**src/rtl/seg_pkg.sv**
```systemverilog
// Shared types and the hex-to-segment decoder for the multiplexed display
// driver. Everything in here is active-high; board polarity is applied only
// at the driver's output pins.
package seg_pkg;

   typedef logic [7:0] seg_code_t;   // {dp,g,f,e,d,c,b,a}, 1 = lit

   localparam seg_code_t SEG_OFF = 8'h00;

   typedef enum logic {
      ST_BLANK,   // anti-ghosting dead time, everything dark
      ST_SHOW     // digit driven, subject to brightness PWM
   } scan_state_t;

   // Full hex set; dp (bit 7) is always left clear here and merged by the caller.
   function automatic seg_code_t seg_decode(input logic [3:0] nibble);
      seg_code_t code;
      case (nibble)
         4'h0:    code = 8'h3F;
         4'h1:    code = 8'h06;
         4'h2:    code = 8'h5B;
         4'h3:    code = 8'h4F;
         4'h4:    code = 8'h66;
         4'h5:    code = 8'h6D;
         4'h6:    code = 8'h7D;
         4'h7:    code = 8'h07;
         4'h8:    code = 8'h7F;
         4'h9:    code = 8'h6F;
         4'hA:    code = 8'h77;
         4'hB:    code = 8'h7C;
         4'hC:    code = 8'h39;
         4'hD:    code = 8'h5E;
         4'hE:    code = 8'h79;
         default: code = 8'h71;
      endcase
      return code;
   endfunction

endpackage

```
**src/rtl/seg_tick_div.sv**
```systemverilog
// Modulo-DIV free-running counter with a single-cycle wrap pulse. Also usable
// as a generic tick divider (LED blink etc.) by watching wrap_o only.
module seg_tick_div #(
   parameter int unsigned DIV = 8,
   parameter int unsigned CW  = (DIV > 1) ? $clog2(DIV) : 1
) (
   input  logic          clk_i,
   input  logic          rst_i,
   input  logic          clr_i,    // synchronous clear, dominates en_i
   input  logic          en_i,
   output logic [CW-1:0] cnt_o,
   output logic          wrap_o    // high while cnt is DIV-1 and counting
);

   localparam logic [CW-1:0] LAST = CW'(DIV - 1);

   logic [CW-1:0] cnt_q, cnt_d;

   // Next count: clear, hold, or advance with wrap at DIV-1.
   always_comb begin
      // NOTE: every combinational output gets a default first so no path leaves it unassigned (no latch).
      cnt_d = cnt_q;
      if (clr_i) begin
         cnt_d = '0;
      end else if (en_i) begin
         cnt_d = (cnt_q == LAST) ? '0 : cnt_q + 1'b1;
      end
   end

   // Count register.
   always_ff @(posedge clk_i or posedge rst_i) begin
      // NOTE: clocked state uses non-blocking assignments so all flops update together at the edge.
      if (rst_i) begin
         cnt_q <= '0;
      end else begin
         cnt_q <= cnt_d;
      end
   end

   assign cnt_o  = cnt_q;
   assign wrap_o = en_i && !clr_i && (cnt_q == LAST);

endmodule

```
**src/rtl/seg_mux_scan.sv**
```systemverilog
// N-digit multiplexed 7-segment scanner: per-slot dead time, 8-level PWM,
// leading-zero suppression, and a per-frame snapshot so a frame never tears.
module seg_mux_scan
   import seg_pkg::*;
#(
   parameter int unsigned CLK_HZ         = 50_000_000,
   parameter int unsigned SCAN_HZ        = 1000,
   parameter int unsigned NUM_DIGITS     = 3,
   parameter int unsigned GHOST_CYCLES   = 64,
   parameter bit          SEG_ACTIVE_LOW = 1'b1,
   parameter bit          DIG_ACTIVE_LOW = 1'b1
) (
   input  logic                    clk_i,
   input  logic                    rst_i,
   input  logic                    enable_i,
   input  logic [4*NUM_DIGITS-1:0] digits_i,
   input  logic [NUM_DIGITS-1:0]   dp_i,
   input  logic [NUM_DIGITS-1:0]   blank_i,
   input  logic                    lzs_i,
   input  logic [2:0]              bright_i,
   output logic [7:0]              seg_o,
   output logic [NUM_DIGITS-1:0]   dig_o,
   output logic                    frame_o
);

   localparam int unsigned DIV   = CLK_HZ / SCAN_HZ;
   localparam int unsigned CNT_W = (DIV > 1) ? $clog2(DIV) : 1;
   localparam int unsigned IDX_W = (NUM_DIGITS > 1) ? $clog2(NUM_DIGITS) : 1;

   localparam logic [CNT_W-1:0] GHOST_LAST =
      (GHOST_CYCLES > 0) ? CNT_W'(GHOST_CYCLES - 1) : '0;
   localparam logic [IDX_W-1:0] IDX_LAST   = IDX_W'(NUM_DIGITS - 1);
   // With no dead time a slot opens directly in SHOW.
   localparam scan_state_t      SLOT_START = (GHOST_CYCLES > 0) ? ST_BLANK : ST_SHOW;
   localparam seg_code_t               SEG_POL = SEG_ACTIVE_LOW ? 8'hFF : 8'h00;
   localparam logic [NUM_DIGITS-1:0]   DIG_POL = DIG_ACTIVE_LOW ? '1 : '0;

   if (DIV < GHOST_CYCLES + 1) begin : g_bad_div
      $error("seg_mux_scan: CLK_HZ/SCAN_HZ must exceed GHOST_CYCLES");
   end
   if (NUM_DIGITS < 1 || NUM_DIGITS > 8) begin : g_bad_digits
      $error("seg_mux_scan: NUM_DIGITS must be 1..8");
   end

   logic [CNT_W-1:0] cnt;
   logic             wrap;

   seg_tick_div #(.DIV(DIV), .CW(CNT_W)) u_slot_div (
      .clk_i  (clk_i),
      .rst_i  (rst_i),
      .clr_i  (~enable_i),
      .en_i   (1'b1),
      .cnt_o  (cnt),
      .wrap_o (wrap)
   );

   scan_state_t               state_q, state_d;
   logic [IDX_W-1:0]          idx_q, idx_d;
   logic [2:0]                pwm_q, pwm_d;
   logic [4*NUM_DIGITS-1:0]   dig_shd_q, dig_shd_d;
   logic [NUM_DIGITS-1:0]     dp_shd_q, dp_shd_d;
   logic [NUM_DIGITS-1:0]     blank_shd_q, blank_shd_d;
   logic                      lzs_shd_q, lzs_shd_d;
   seg_code_t                 seg_q, seg_d;
   logic [NUM_DIGITS-1:0]     dig_q, dig_d;
   logic                      frame_q, frame_d;

   logic                      snap;
   logic [4*NUM_DIGITS-1:0]   dig_v;
   logic [NUM_DIGITS-1:0]     dp_v, blank_v, zero_from;
   logic                      lzs_v;

   // Slot FSM: dead time at the start of every slot, then SHOW until wrap.
   always_comb begin
      state_d = state_q;
      if (!enable_i || wrap) begin
         state_d = SLOT_START;
      end else begin
         case (state_q)
            ST_BLANK: if (cnt == GHOST_LAST) state_d = ST_SHOW;
            ST_SHOW:  state_d = ST_SHOW;
            default:  state_d = SLOT_START;
         endcase
      end
   end

   // Digit index, PWM phase and frame snapshot bookkeeping.
   always_comb begin
      snap        = enable_i && (cnt == '0) && (idx_q == '0);
      idx_d       = idx_q;
      pwm_d       = pwm_q;
      dig_shd_d   = snap ? digits_i : dig_shd_q;
      dp_shd_d    = snap ? dp_i     : dp_shd_q;
      blank_shd_d = snap ? blank_i  : blank_shd_q;
      lzs_shd_d   = snap ? lzs_i    : lzs_shd_q;
      if (!enable_i) begin
         idx_d = '0;
         pwm_d = '0;
      end else begin
         if (wrap) idx_d = (idx_q == IDX_LAST) ? '0 : idx_q + 1'b1;
         if (state_d == ST_BLANK)     pwm_d = '0;
         else if (state_q == ST_SHOW) pwm_d = pwm_q + 3'd1;
      end
      // The snapshot cycle already displays the freshly latched value.
      dig_v   = dig_shd_d;
      dp_v    = dp_shd_d;
      blank_v = blank_shd_d;
      lzs_v   = lzs_shd_d;
   end

   // Per-digit drive: leading-zero suppression, blanking, dp and PWM gating.
   always_comb begin
      logic       acc;
      logic       dark;
      logic       dp;
      logic [3:0] nib;
      acc = 1'b1;
      for (int k = NUM_DIGITS - 1; k >= 0; k--) begin
         acc          = acc && (dig_v[4*k +: 4] == 4'h0);
         zero_from[k] = acc;
      end
      nib     = dig_v[4*idx_q +: 4];
      dp      = dp_v[idx_q];
      dark    = blank_v[idx_q] || (lzs_v && (idx_q != '0) && zero_from[idx_q]);
      seg_d   = SEG_OFF;
      dig_d   = '0;
      frame_d = snap;
      if (enable_i && (state_q == ST_SHOW) && (pwm_q <= bright_i) && (!dark || dp)) begin
         seg_d        = dark ? SEG_OFF : seg_decode(nib);
         seg_d[7]     = dp;
         dig_d[idx_q] = 1'b1;
      end
   end

   // State, shadow and output registers.
   always_ff @(posedge clk_i or posedge rst_i) begin
      if (rst_i) begin
         state_q     <= SLOT_START;
         idx_q       <= '0;
         pwm_q       <= '0;
         // NOTE: shadows are a handful of flops, not a RAM, so they take a defined reset value.
         dig_shd_q   <= '0;
         dp_shd_q    <= '0;
         blank_shd_q <= '0;
         lzs_shd_q   <= 1'b0;
         seg_q       <= SEG_OFF;
         dig_q       <= '0;
         frame_q     <= 1'b0;
      end else begin
         state_q     <= state_d;
         idx_q       <= idx_d;
         pwm_q       <= pwm_d;
         dig_shd_q   <= dig_shd_d;
         dp_shd_q    <= dp_shd_d;
         blank_shd_q <= blank_shd_d;
         lzs_shd_q   <= lzs_shd_d;
         seg_q       <= seg_d;
         dig_q       <= dig_d;
         frame_q     <= frame_d;
      end
   end

   assign seg_o   = seg_q ^ SEG_POL;
   assign dig_o   = dig_q ^ DIG_POL;
   assign frame_o = frame_q;

endmodule

```
**config.mk**
```make
export PLATFORM = asap7
export DESIGN_NAME = seg_mux_scan
export DESIGN_NICKNAME = d
export VERILOG_FILES = /design/src/rtl/seg_pkg.sv /design/src/rtl/seg_tick_div.sv /design/src/rtl/seg_mux_scan.sv
export SDC_FILE = /design/constraint.sdc
export NUM_CORES = 1
export LEC_CHECK = 0
export ABC_AREA = 1
export BUFFER_PORTS_ARGS = -buffer_cell BUFx2_ASAP7_75t_R
export CAP_MARGIN = 20
export CELL_PAD_IN_SITES_DETAIL_PLACEMENT = 1
export CELL_PAD_IN_SITES_GLOBAL_PLACEMENT = 1
export CORE_UTILIZATION = 38
export CORNER = BC
export CTS_BUF_LIST = BUFx16f_ASAP7_75t_R
export CTS_CLUSTER_DIAMETER = 50
export DETAILED_ROUTE_END_ITERATION = 12
export PLACE_DENSITY_LB_ADDON = 0.1
export RECOVER_POWER = 50
export REMOVE_ABC_BUFFERS = 1
export SLEW_MARGIN = 10
export SYNTH_ARGS = -nofsm -noshare
export SYNTH_HDL_FRONTEND = slang
export SYNTH_SLANG_ARGS = --single-unit
export TNS_END_PERCENT = 5
```
**constraint.sdc**
```tcl
# times in ps, capacitances in fF
create_clock -name clk_i -period 680 [get_ports clk_i]
set_clock_uncertainty 15 [all_clocks]
set_input_delay 68 -clock clk_i [delete_from_list [all_inputs] [get_ports clk_i]]
set_output_delay 68 -clock clk_i [all_outputs]
set_load 1 [all_outputs]
```
==> impl_metrics.py, run 1 <==
metrics = {
    "final_layout": {
        "fin_util_pct": 46.3,
        "drive_gt1_share_pct": 17.4,
        "fin_cells": 510,
        "most-common-layout-cells": "64 x NAND2x1, 53 x DFFASRHQNx1, 53 x TIEHIx1",
        "num_antenna_cells": 0,
        "nets": 454,
        "final_common_cell": "NAND2x1",
        "syn2layout_area_growth_pct": 18.1,
    },
    "clocking": {
        "cts-root-buf": "BUFx16f",
        "cts_setup_buffers": 0,
        "htree_levels": 2,
        "cts_tree": "done",
        "cts_buffers": 5,
        "cts.sinks": 53,
        "clk_latency_ps": 34,
        "cts.path.max_buffers": 2,
        "clk_pin_slew_worst_paths_ps": 10,
        "cts_resized": 0,
        "ctsHoldBuffers": 0,
    },
    "timing": {
        "finalCritPeriodShare_pct": 53.2,
        "setup_viol_count_final": 0,
        "hold_viol": 0,
        "fmax_mhz": 2760,
        "tns_ps": 0,
        "maxSlewViolCount": 0,
        "whs_ps": 24.0,
        "slew-limit-headroom_pct": 43.8,
        "rsz0062_at_grt": "no",
        "layout_min_cycle_time_ps": 362,
        "worstMarginPinSlew_ps": 180,
    },
    "logic_synthesis": {
        "syn-cell-area_sq_um": 46.7,
        "yosys.area.top_type": "DFFASRHQNx1",
        "synth_cells": 339,
        "yosys_warnings": 1,
        "ys_types": 29,
        "ys_ff_latch": 53,
        "synthTopCellsByArea": "DFFASRHQNx1 43%, NAND2x1 12%, NOR2x1 6.4%",
        "synth_area_per_cell_sq_um": 0.138,
        "yosysSeqAreaShare_pct": 43.0,
        "synth_top_area_share_pct": 43.0,
    },
    "grt": {
        "grt_overflow": 0,
        "grt_max_degree": 54,
        "grt.total_usage_pct": 6.84,
        "grt_pass1_wl_mm": 1.47,
        "grt_pass1_vias": 3046,
    },
    "flow_run": {
        "drv_cap": 0,
    },
    "route": {
        "ant_nets": 0,
        "via_count": 2987,
        "drtIter0Drc": 43,
        "drc": 0,
        "first_pass_iters": 3,
        "wl_um": 873,
        "avgRoutedWirePerCell_um": 1.71,
        "via_per_inst": 5.86,
    },
    "power_and_ir_drop": {
        "ir_drop_uv": 2490,
        "swShare_pct": 35.5,
        "clockPowerShare_pct": 40.1,
        "power.total_uw": 288,
        "internal-power_uw": 186,
        "powerDensity_nw_per_um2": 5220,
        "p_leak_nw": 26.1,
        "combPwrFrac_pct": 27.5,
        "p_seq_share_pct": 32.4,
        "p_sw_uw": 102,
    },
    "worst_hold_path": {
        "hp-class": "reg -> reg",
        "worstHoldStart": "lzs_shd_q",
        "whs_endpoint": "lzs_shd_q",
        "min_path_cells": 1,
    },
    "floorplanning": {
        "start_util_pct": 39.2,
        "die_w_um": 13.1,
        "ioPinCount": 37,
        "rows": 40,
        "die_h_um": 13.1,
        "die-area_sq_um": 171,
        "core_area_sq_um": 119,
    },
    "placement": {
        "dp_hpwl_um": 681,
        "place_congestion": 0.530,
        "port_buffers": 36,
        "place_inst": 502,
    },
    "worst_setup_path": {
        "r2r-start": "idx_q[1]",
        "crit_arrival_ps": 366,
        "cp-end-kind": "flop",
        "reg2reg_slack_ps": 318,
        "reg2reg_depth": 12,
        "path_max_fanout": 19,
        "r2r_end": "seg_q[5]",
        "worstSetupPathType": "reg -> reg",
        "required_ps": 684,
        "start_kind": "flop",
    },
    "run_status": {
        "status": "complete, no violations",
    },
}
==> state kept, by name, indices dropped and copies added, names as in the netlist <==
register          cells
dig_q                 3
dig_shd_q            12
u_slot_div.cnt_o     16
lzs_shd_q             1
seg_q                 8
state_q               1
pwm_q                 3
idx_q                 2
dp_shd_q              3
blank_shd_q           3
frame_o               1
==> how the worst max path moves through the flow <==
stage	depth (start not counted)	from	endpoint	slack (ps)
CTS	12	idx_q[1]	seg_q[5]	316
global route	12	idx_q[1]	seg_q[5]	302
floorplan	12	idx_q[1]	seg_q[5]	354
detailed placement	13	enable_i	seg_q[5]	297
global placement	13	enable_i	seg_q[5]	304
finish	12	idx_q[1]	seg_q[5]	318
==> power by group through the flow <==
stage                     clock network [mW]  logic, mW  registers [mW]
final                                  0.115     0.0791          0.0933
after global routing                   0.121     0.0841          0.0936
after CTS                              0.117     0.0800          0.0934
after detailed placement                   0     0.0798          0.0950
after global placement                     0     0.0795          0.0948
after floorplan                            0     0.0688          0.0946
==> through the flow <==
stage	worst slack (ps)	instance area [sq um]
finish	318	55.1
global route	302	55.1
CTS	316	55.1
detailed placement	297	53.3
global placement	304	53.3
floorplan	354	48.3
==> worst max-delay path, stage by stage (launching register included) <==
cell	delay [ps]
DFFASRHQNx1	63
NAND2x2	32
NOR2x2	17
NAND3x2	30
NOR2x2	43
NAND2x1	21
NAND2x1	11
NAND2x1	8
AND3x1	47
INVx4	15
NAND2x1	14
NAND2x1	8
NOR2x1	8
==> synthesized netlist by cell type <==
cell,instances
OA22x2,1
INVx4,2
OAI21x1,20
OR2x2,2
AO22x1,2
BUFx3,1
INVx1,51
NOR3x2,1
NAND3x2,1
AND2x2,8
DFFASRHQNx1,53
NAND2x2,5
BUFx2,2
NAND3x1,8
NAND2x1,64
XNOR2x2,1
OR5x1,3
NOR3x1,7
OA21x2,5
OA211x2,1
AND3x1,19
AO21x1,16
OR4x1,2
TIEHIx1,1
BUFx6f,3
AOI22x1,1
NOR2x2,3
NOR2x1,34
AOI21x1,22
==> per-layer routing <==
layer | wire (um) | global-route usage [%] | up-vias
M4 | 39 | 1.73 | 24
M2 | 336 | 14.7 | 1690
M5 | 24 | 1.91 | 0
M7 | 0 | 0 | -
M3 | 471 | 14.9 | 70
M6 | 0 | 0 | 0
M1 | - | - | 1203
==> layout make-up <==
| type | count | area (sq um) |
|---|---|---|
| repair buffers | 37 | 2.70 |
| fillers | 810 | 63.8 |
| clock inverters | 3 | 0.219 |
| flip-flops and latches | 53 | 20.1 |
| multi-input cells | 226 | 23.5 |
| inverters | 53 | 2.41 |
| clock buffers | 5 | 1.60 |
| tie cells | 53 | 2.32 |
| well taps | 80 | 2.33 |
==> kinds of logic (layout without fill, tap and decap cells) <==
| group | after synthesis | in the layout | synth area share, % |
|---|---|---|---|
| xor gates and xnor gates | 1 | 1 | 0.344 |
| AOI/OAI and AO/OA | 68 | 68 | 16.0 |
| DFF | 53 | 53 | 43.0 |
| and+or+nand+nor | 157 | 157 | 33.9 |
| buffers and inverters | 59 | 98 | 6.59 |
| other | 1 | 53 | 0.0937 |
Power figures use the tool's default switching activity.
==> inputs of run 2 (changes only) <==
==> constraint.sdc (replaced) <==
# times in ps, capacitances in fF
create_clock -name clk_i -period 360 [get_ports clk_i]
set_clock_uncertainty 15 [all_clocks]
set_input_delay 36 -clock clk_i [delete_from_list [all_inputs] [get_ports clk_i]]
set_output_delay 36 -clock clk_i [all_outputs]
set_load 1 [all_outputs]
==> impl_metrics.py, run 2 (same netlist as run 1, synthesis figures left out) <==
metrics = {
    "run_status": {
        "status": "complete, no violations",
    },
    "timing": {
        "fmax_mhz": 3060,
        "slew-limit-headroom_pct": 46.8,
        "hold_viol": 0,
        "worstMarginPinSlew_ps": 170,
        "rsz0062_at_grt": "no",
        "finalCritPeriodShare_pct": 90.8,
        "tns_ps": 0,
        "layout_min_cycle_time_ps": 327,
        "maxSlewViolCount": 0,
        "setup_viol_count_final": 0,
        "whs_ps": 3.72,
    },
    "route": {
        "avgRoutedWirePerCell_um": 1.73,
        "via_per_inst": 5.92,
        "drc": 0,
        "drtIter0Drc": 15,
        "ant_nets": 0,
        "first_pass_iters": 2,
        "via_count": 3047,
        "wl_um": 889,
    },
    "placement": {
        "place_inst": 507,
        "dp_hpwl_um": 689,
        "place_congestion": 0.541,
        "port_buffers": 36,
    },
    "final_layout": {
        "final_common_cell": "NAND2x1",
        "most-common-layout-cells": "64 x NAND2x1, 53 x DFFASRHQNx1, 53 x TIEHIx1",
        "nets": 459,
        "syn2layout_area_growth_pct": 19.0,
        "fillCellCount": 801,
        "drive_gt1_share_pct": 18.4,
        "num_antenna_cells": 0,
        "largest_reg_flops": 16,
        "multi_input_area_sq_um": 23.5,
        "regArea_sq_um": 20.1,
        "fin_cells": 515,
        "fin_util_pct": 46.7,
    },
    "worst_hold_path": {
        "min_path_cells": 2,
        "hp-class": "in -> reg",
    },
    "clocking": {
        "cts_tree": "done",
        "cts.sinks": 53,
        "clk_latency_ps": 34,
        "clk_pin_slew_worst_paths_ps": 9,
        "cts-root-buf": "BUFx16f",
        "cts_buffers": 5,
        "ctsHoldBuffers": 0,
        "cts_resized": 0,
        "htree_levels": 2,
        "cts.path.max_buffers": 2,
        "cts_setup_buffers": 0,
    },
    "worst_setup_path": {
        "crit_arrival_ps": 331,
        "start_kind": "flop",
        "worstSetupPathType": "reg -> reg",
        "required_ps": 364,
        "reg2reg_depth": 11,
        "path_max_fanout": 12,
        "cp-end-kind": "flop",
    },
    "floorplanning": {
        "ioPinCount": 37,
        "start_util_pct": 39.2,
        "die_w_um": 13.1,
        "die_h_um": 13.1,
        "die-area_sq_um": 171,
        "rows": 40,
        "core_area_sq_um": 119,
    },
    "power_and_ir_drop": {
        "ir_drop_uv": 4610,
        "powerDensity_nw_per_um2": 9770,
        "p_leak_nw": 26.6,
    },
    "grt": {
        "grt_pass1_vias": 3097,
        "grt_overflow": 0,
        "grt_max_degree": 54,
        "grt.total_usage_pct": 6.81,
        "grt_pass1_wl_mm": 1.47,
    },
    "flow_run": {
        "drv_cap": 0,
    },
}
## run 2: cell count changes in the layout (fill, tap and decap cells not counted), sizes merged
cell,previous run,this run
BUF,42,47
## run 2: area by class of cell
cell class / count / share of cell area [%]
Multi-Input combinational cell: 226 / 42.3
Sequential cell: 53 / 36.2
Timing Repair Buffer: 42 / 5.65
Inverter: 53 / 4.33
Tap cell: 80 / 4.20
Tie cell: 53 / 4.18
Clock buffer: 5 / 2.89
Clock inverter: 3 / 0.315
## run 2: through the flow
step	total power, mW	instance area, sq um	worst slack (ps)
6_report	0.542	55.5	33.0
5_1_grt	0.562	55.5	18.0
4_1_cts	0.547	55.5	32.1
3_5_place_dp	0.332	53.8	33.5
3_3_place_gp	0.331	53.8	39.4
2_1_floorplan	0.309	48.3	33.7
## run 2: routing by layer
| metal | GRT usage [%] | wire [um] | up-vias |
|---|---|---|---|
| M7 | 0 | 0 | - |
| M6 | 0 | 0 | 0 |
| M5 | 1.88 | 26 | 0 |
| M4 | 1.66 | 43 | 24 |
| M3 | 15.0 | 475 | 87 |
| M2 | 14.5 | 343 | 1723 |
| M1 | - | - | 1213 |
## run 2: worst max-delay path, cell delays in order (launching register included)
cell and delay, ps:
DFFASRHQNx1 60, NAND2x2 28, NOR2x2 16, NAND2x1 12
NOR2x1 36, AO21x1 34, NAND2x1 14, NAND2x1 7
AND3x1 35, INVx4 18, AND2x2 16, OA21x2 15
## run 2: final timing paths
check / startpoint / end / slack [ps]
worst max-delay path: idx_q[0] / seg_q[4] / 33
worst min register to register: lzs_shd_q / lzs_shd_q / 24
worst min-delay path: dp_i[2] / dp_shd_q[2] / 4
max in group asynchronous: rst_i / seg_q[4] / 259
worst max register to register: idx_q[0] / seg_q[4] / 33
min in group asynchronous: rst_i / pwm_q[1] / 42
## run 2: power breakdown
part           switching, mW  leakage, nW  internal [mW]
sequential           0.00717         5.59          0.169
clock                 0.0850         1.73          0.129
combinational         0.0995         19.2         0.0520
total                  0.192         26.6          0.351
==> inputs of run 3 (changes only) <==
--- a/config.mk
+++ b/config.mk
@@ -6,7 +6,6 @@
 export NUM_CORES = 1
 export LEC_CHECK = 0
 export ABC_AREA = 1
-export BUFFER_PORTS_ARGS = -buffer_cell BUFx2_ASAP7_75t_R
 export CAP_MARGIN = 20
 export CELL_PAD_IN_SITES_DETAIL_PLACEMENT = 1
 export CELL_PAD_IN_SITES_GLOBAL_PLACEMENT = 1
@@ -15,6 +14,7 @@
 export CTS_BUF_LIST = BUFx16f_ASAP7_75t_R
 export CTS_CLUSTER_DIAMETER = 50
 export DETAILED_ROUTE_END_ITERATION = 12
+export DONT_BUFFER_PORTS = 1
 export PLACE_DENSITY_LB_ADDON = 0.1
 export RECOVER_POWER = 50
 export REMOVE_ABC_BUFFERS = 1
==> impl_metrics.py, run 3 (same netlist as run 1, synthesis figures left out) <==
metrics = {
    "run_status": {
        "status": "complete, no violations",
    },
    "timing": {
        "tns_ps": 0,
        "rsz0062_at_grt": "no",
        "hold_viol": 0,
        "slew-limit-headroom_pct": 45.3,
        "maxSlewViolCount": 0,
        "setup_viol_count_final": 0,
        "fmax_mhz": 2960,
        "layout_min_cycle_time_ps": 338,
        "worstMarginPinSlew_ps": 175,
        "finalCritPeriodShare_pct": 93.9,
    },
    "clocking": {
        "cts_resized": 0,
        "cts-root-buf": "BUFx16f",
        "clk_latency_ps": 34,
        "htree_levels": 2,
        "cts_buffers": 5,
        "ctsHoldBuffers": 17,
        "cts.path.max_buffers": 2,
        "clk_pin_slew_worst_paths_ps": 10,
        "cts_tree": "done",
        "cts_setup_buffers": 0,
        "cts.sinks": 53,
    },
    "floorplanning": {
        "core_area_sq_um": 119,
        "ioPinCount": 37,
        "die-area_sq_um": 171,
        "rows": 40,
        "start_util_pct": 39.2,
        "die_h_um": 13.1,
        "die_w_um": 13.1,
    },
    "final_layout": {
        "stdcell_area_sq_um": 54.0,
        "largest_reg_flops": 16,
        "fin_util_pct": 45.4,
        "most-common-layout-cells": "64 x NAND2x1, 53 x DFFASRHQNx1, 53 x TIEHIx1",
        "num_antenna_cells": 0,
        "nets": 438,
        "fillCellCount": 782,
        "syn2layout_area_growth_pct": 15.6,
        "drive_gt1_share_pct": 14.3,
        "final_common_cell": "NAND2x1",
    },
    "route": {
        "wl_um": 907,
        "drtIter0Drc": 40,
        "via_count": 2950,
        "ant_nets": 0,
        "drc": 0,
        "via_per_inst": 5.97,
        "avgRoutedWirePerCell_um": 1.84,
        "first_pass_iters": 2,
    },
    "flow_run": {
        "drv_cap": 0,
    },
    "placement": {
        "port_buffers": 0,
        "place_area_sq_um": 51.0,
        "dp_hpwl_um": 677,
        "place_congestion": 0.543,
    },
    "power_and_ir_drop": {
        "ir_drop_uv": 4560,
        "power.total_uw": 539,
        "p_leak_nw": 24.9,
        "powerDensity_nw_per_um2": 10000,
    },
    "worst_setup_path": {
        "cp-end-kind": "flop",
        "r2r-start": "idx_q[0]",
        "cp_slowest_stage_delay_ps": 60,
        "cp_cell_sequence": "NAND2x2 > NOR2x2 > NAND3x2 > NOR2x2 > NAND2x1 > NAND2x1 > NAND2x1 > AND3x1 > INVx4 > NAND2x1 > NAND2x1 > NOR2x1",
        "setup.worst_path.start": "idx_q[0]",
        "worstSetupPathType": "reg -> reg",
        "crit_top_cell": "NAND2x1",
        "crit_arrival_ps": 342,
        "required_ps": 364,
        "critPathSlowestCell": "DFFASRHQNx1",
        "path_max_fanout": 11,
        "start_kind": "flop",
    },
    "grt": {
        "grt_pass1_wl_mm": 1.47,
        "grt_pass1_vias": 2949,
        "grt.total_usage_pct": 6.98,
        "grt_max_degree": 54,
        "grt_overflow": 0,
    },
    "worst_hold_path": {
        "hp-class": "in -> reg",
        "worstHoldStart": "digits_i[0]",
    },
}
run 3: path summary, 6_finish.rpt:
kind                                end  slack [ps]  cells past startpoint
max                            seg_q[5]          22                     12
min                        dig_shd_q[0]           3                      2
max reg2reg                    seg_q[5]          22                     12
min reg2reg                   lzs_shd_q          23                      1
max in group asynchronous      seg_q[2]         268                      2
min in group asynchronous      pwm_q[1]          26                      2
run 3: stage by stage:
step	hold WS, ps	std cells	worst slack (ps)
after floorplan	20.3	385	33.7
after global placement	22.5	469	31.1
after detailed placement	22.6	469	24.5
after CTS	1.76	494	22.6
after global routing	1.96	494	10.6
final	2.92	494	22.0
run 3: layout make-up:
cell class              count  area [sq um]  share of cell area, %
clock inverters             3         0.175                  0.324
well taps                  80          2.33                   4.32
flip-flops and latches     53          20.1                   37.2
repair buffers             21          1.57                   2.92
clock buffers               5          1.60                   2.97
multi-input cells         226          23.5                   43.5
inverters                  53          2.41                   4.46
tie cells                  53          2.32                   4.30
run 3: layer usage:
metal	up-vias	share of wire (%)	track usage, %	wire, um
M1	1171	-	-	-
M2	1665	39	14.7	357
M3	87	53	15.4	481
M4	27	4.5	1.73	41
M5	0	2.8	2.03	25
M6	0	0	0	0
M7	-	0	0	0
run 3: power by group:
part,switching (mW),total [mW],internal [mW]
logic,0.0982,0.148,0.0498
registers,0.00686,0.176,0.169
clock network,0.0860,0.215,0.129
total,0.191,0.539,0.348
run 3: worst max-delay path, delay by kind of cell, from the launching register on:
family                 cells  cell delay (ps)
buffers and inverters      1               15
DFF                        1               60
and+or+nand+nor           11              226
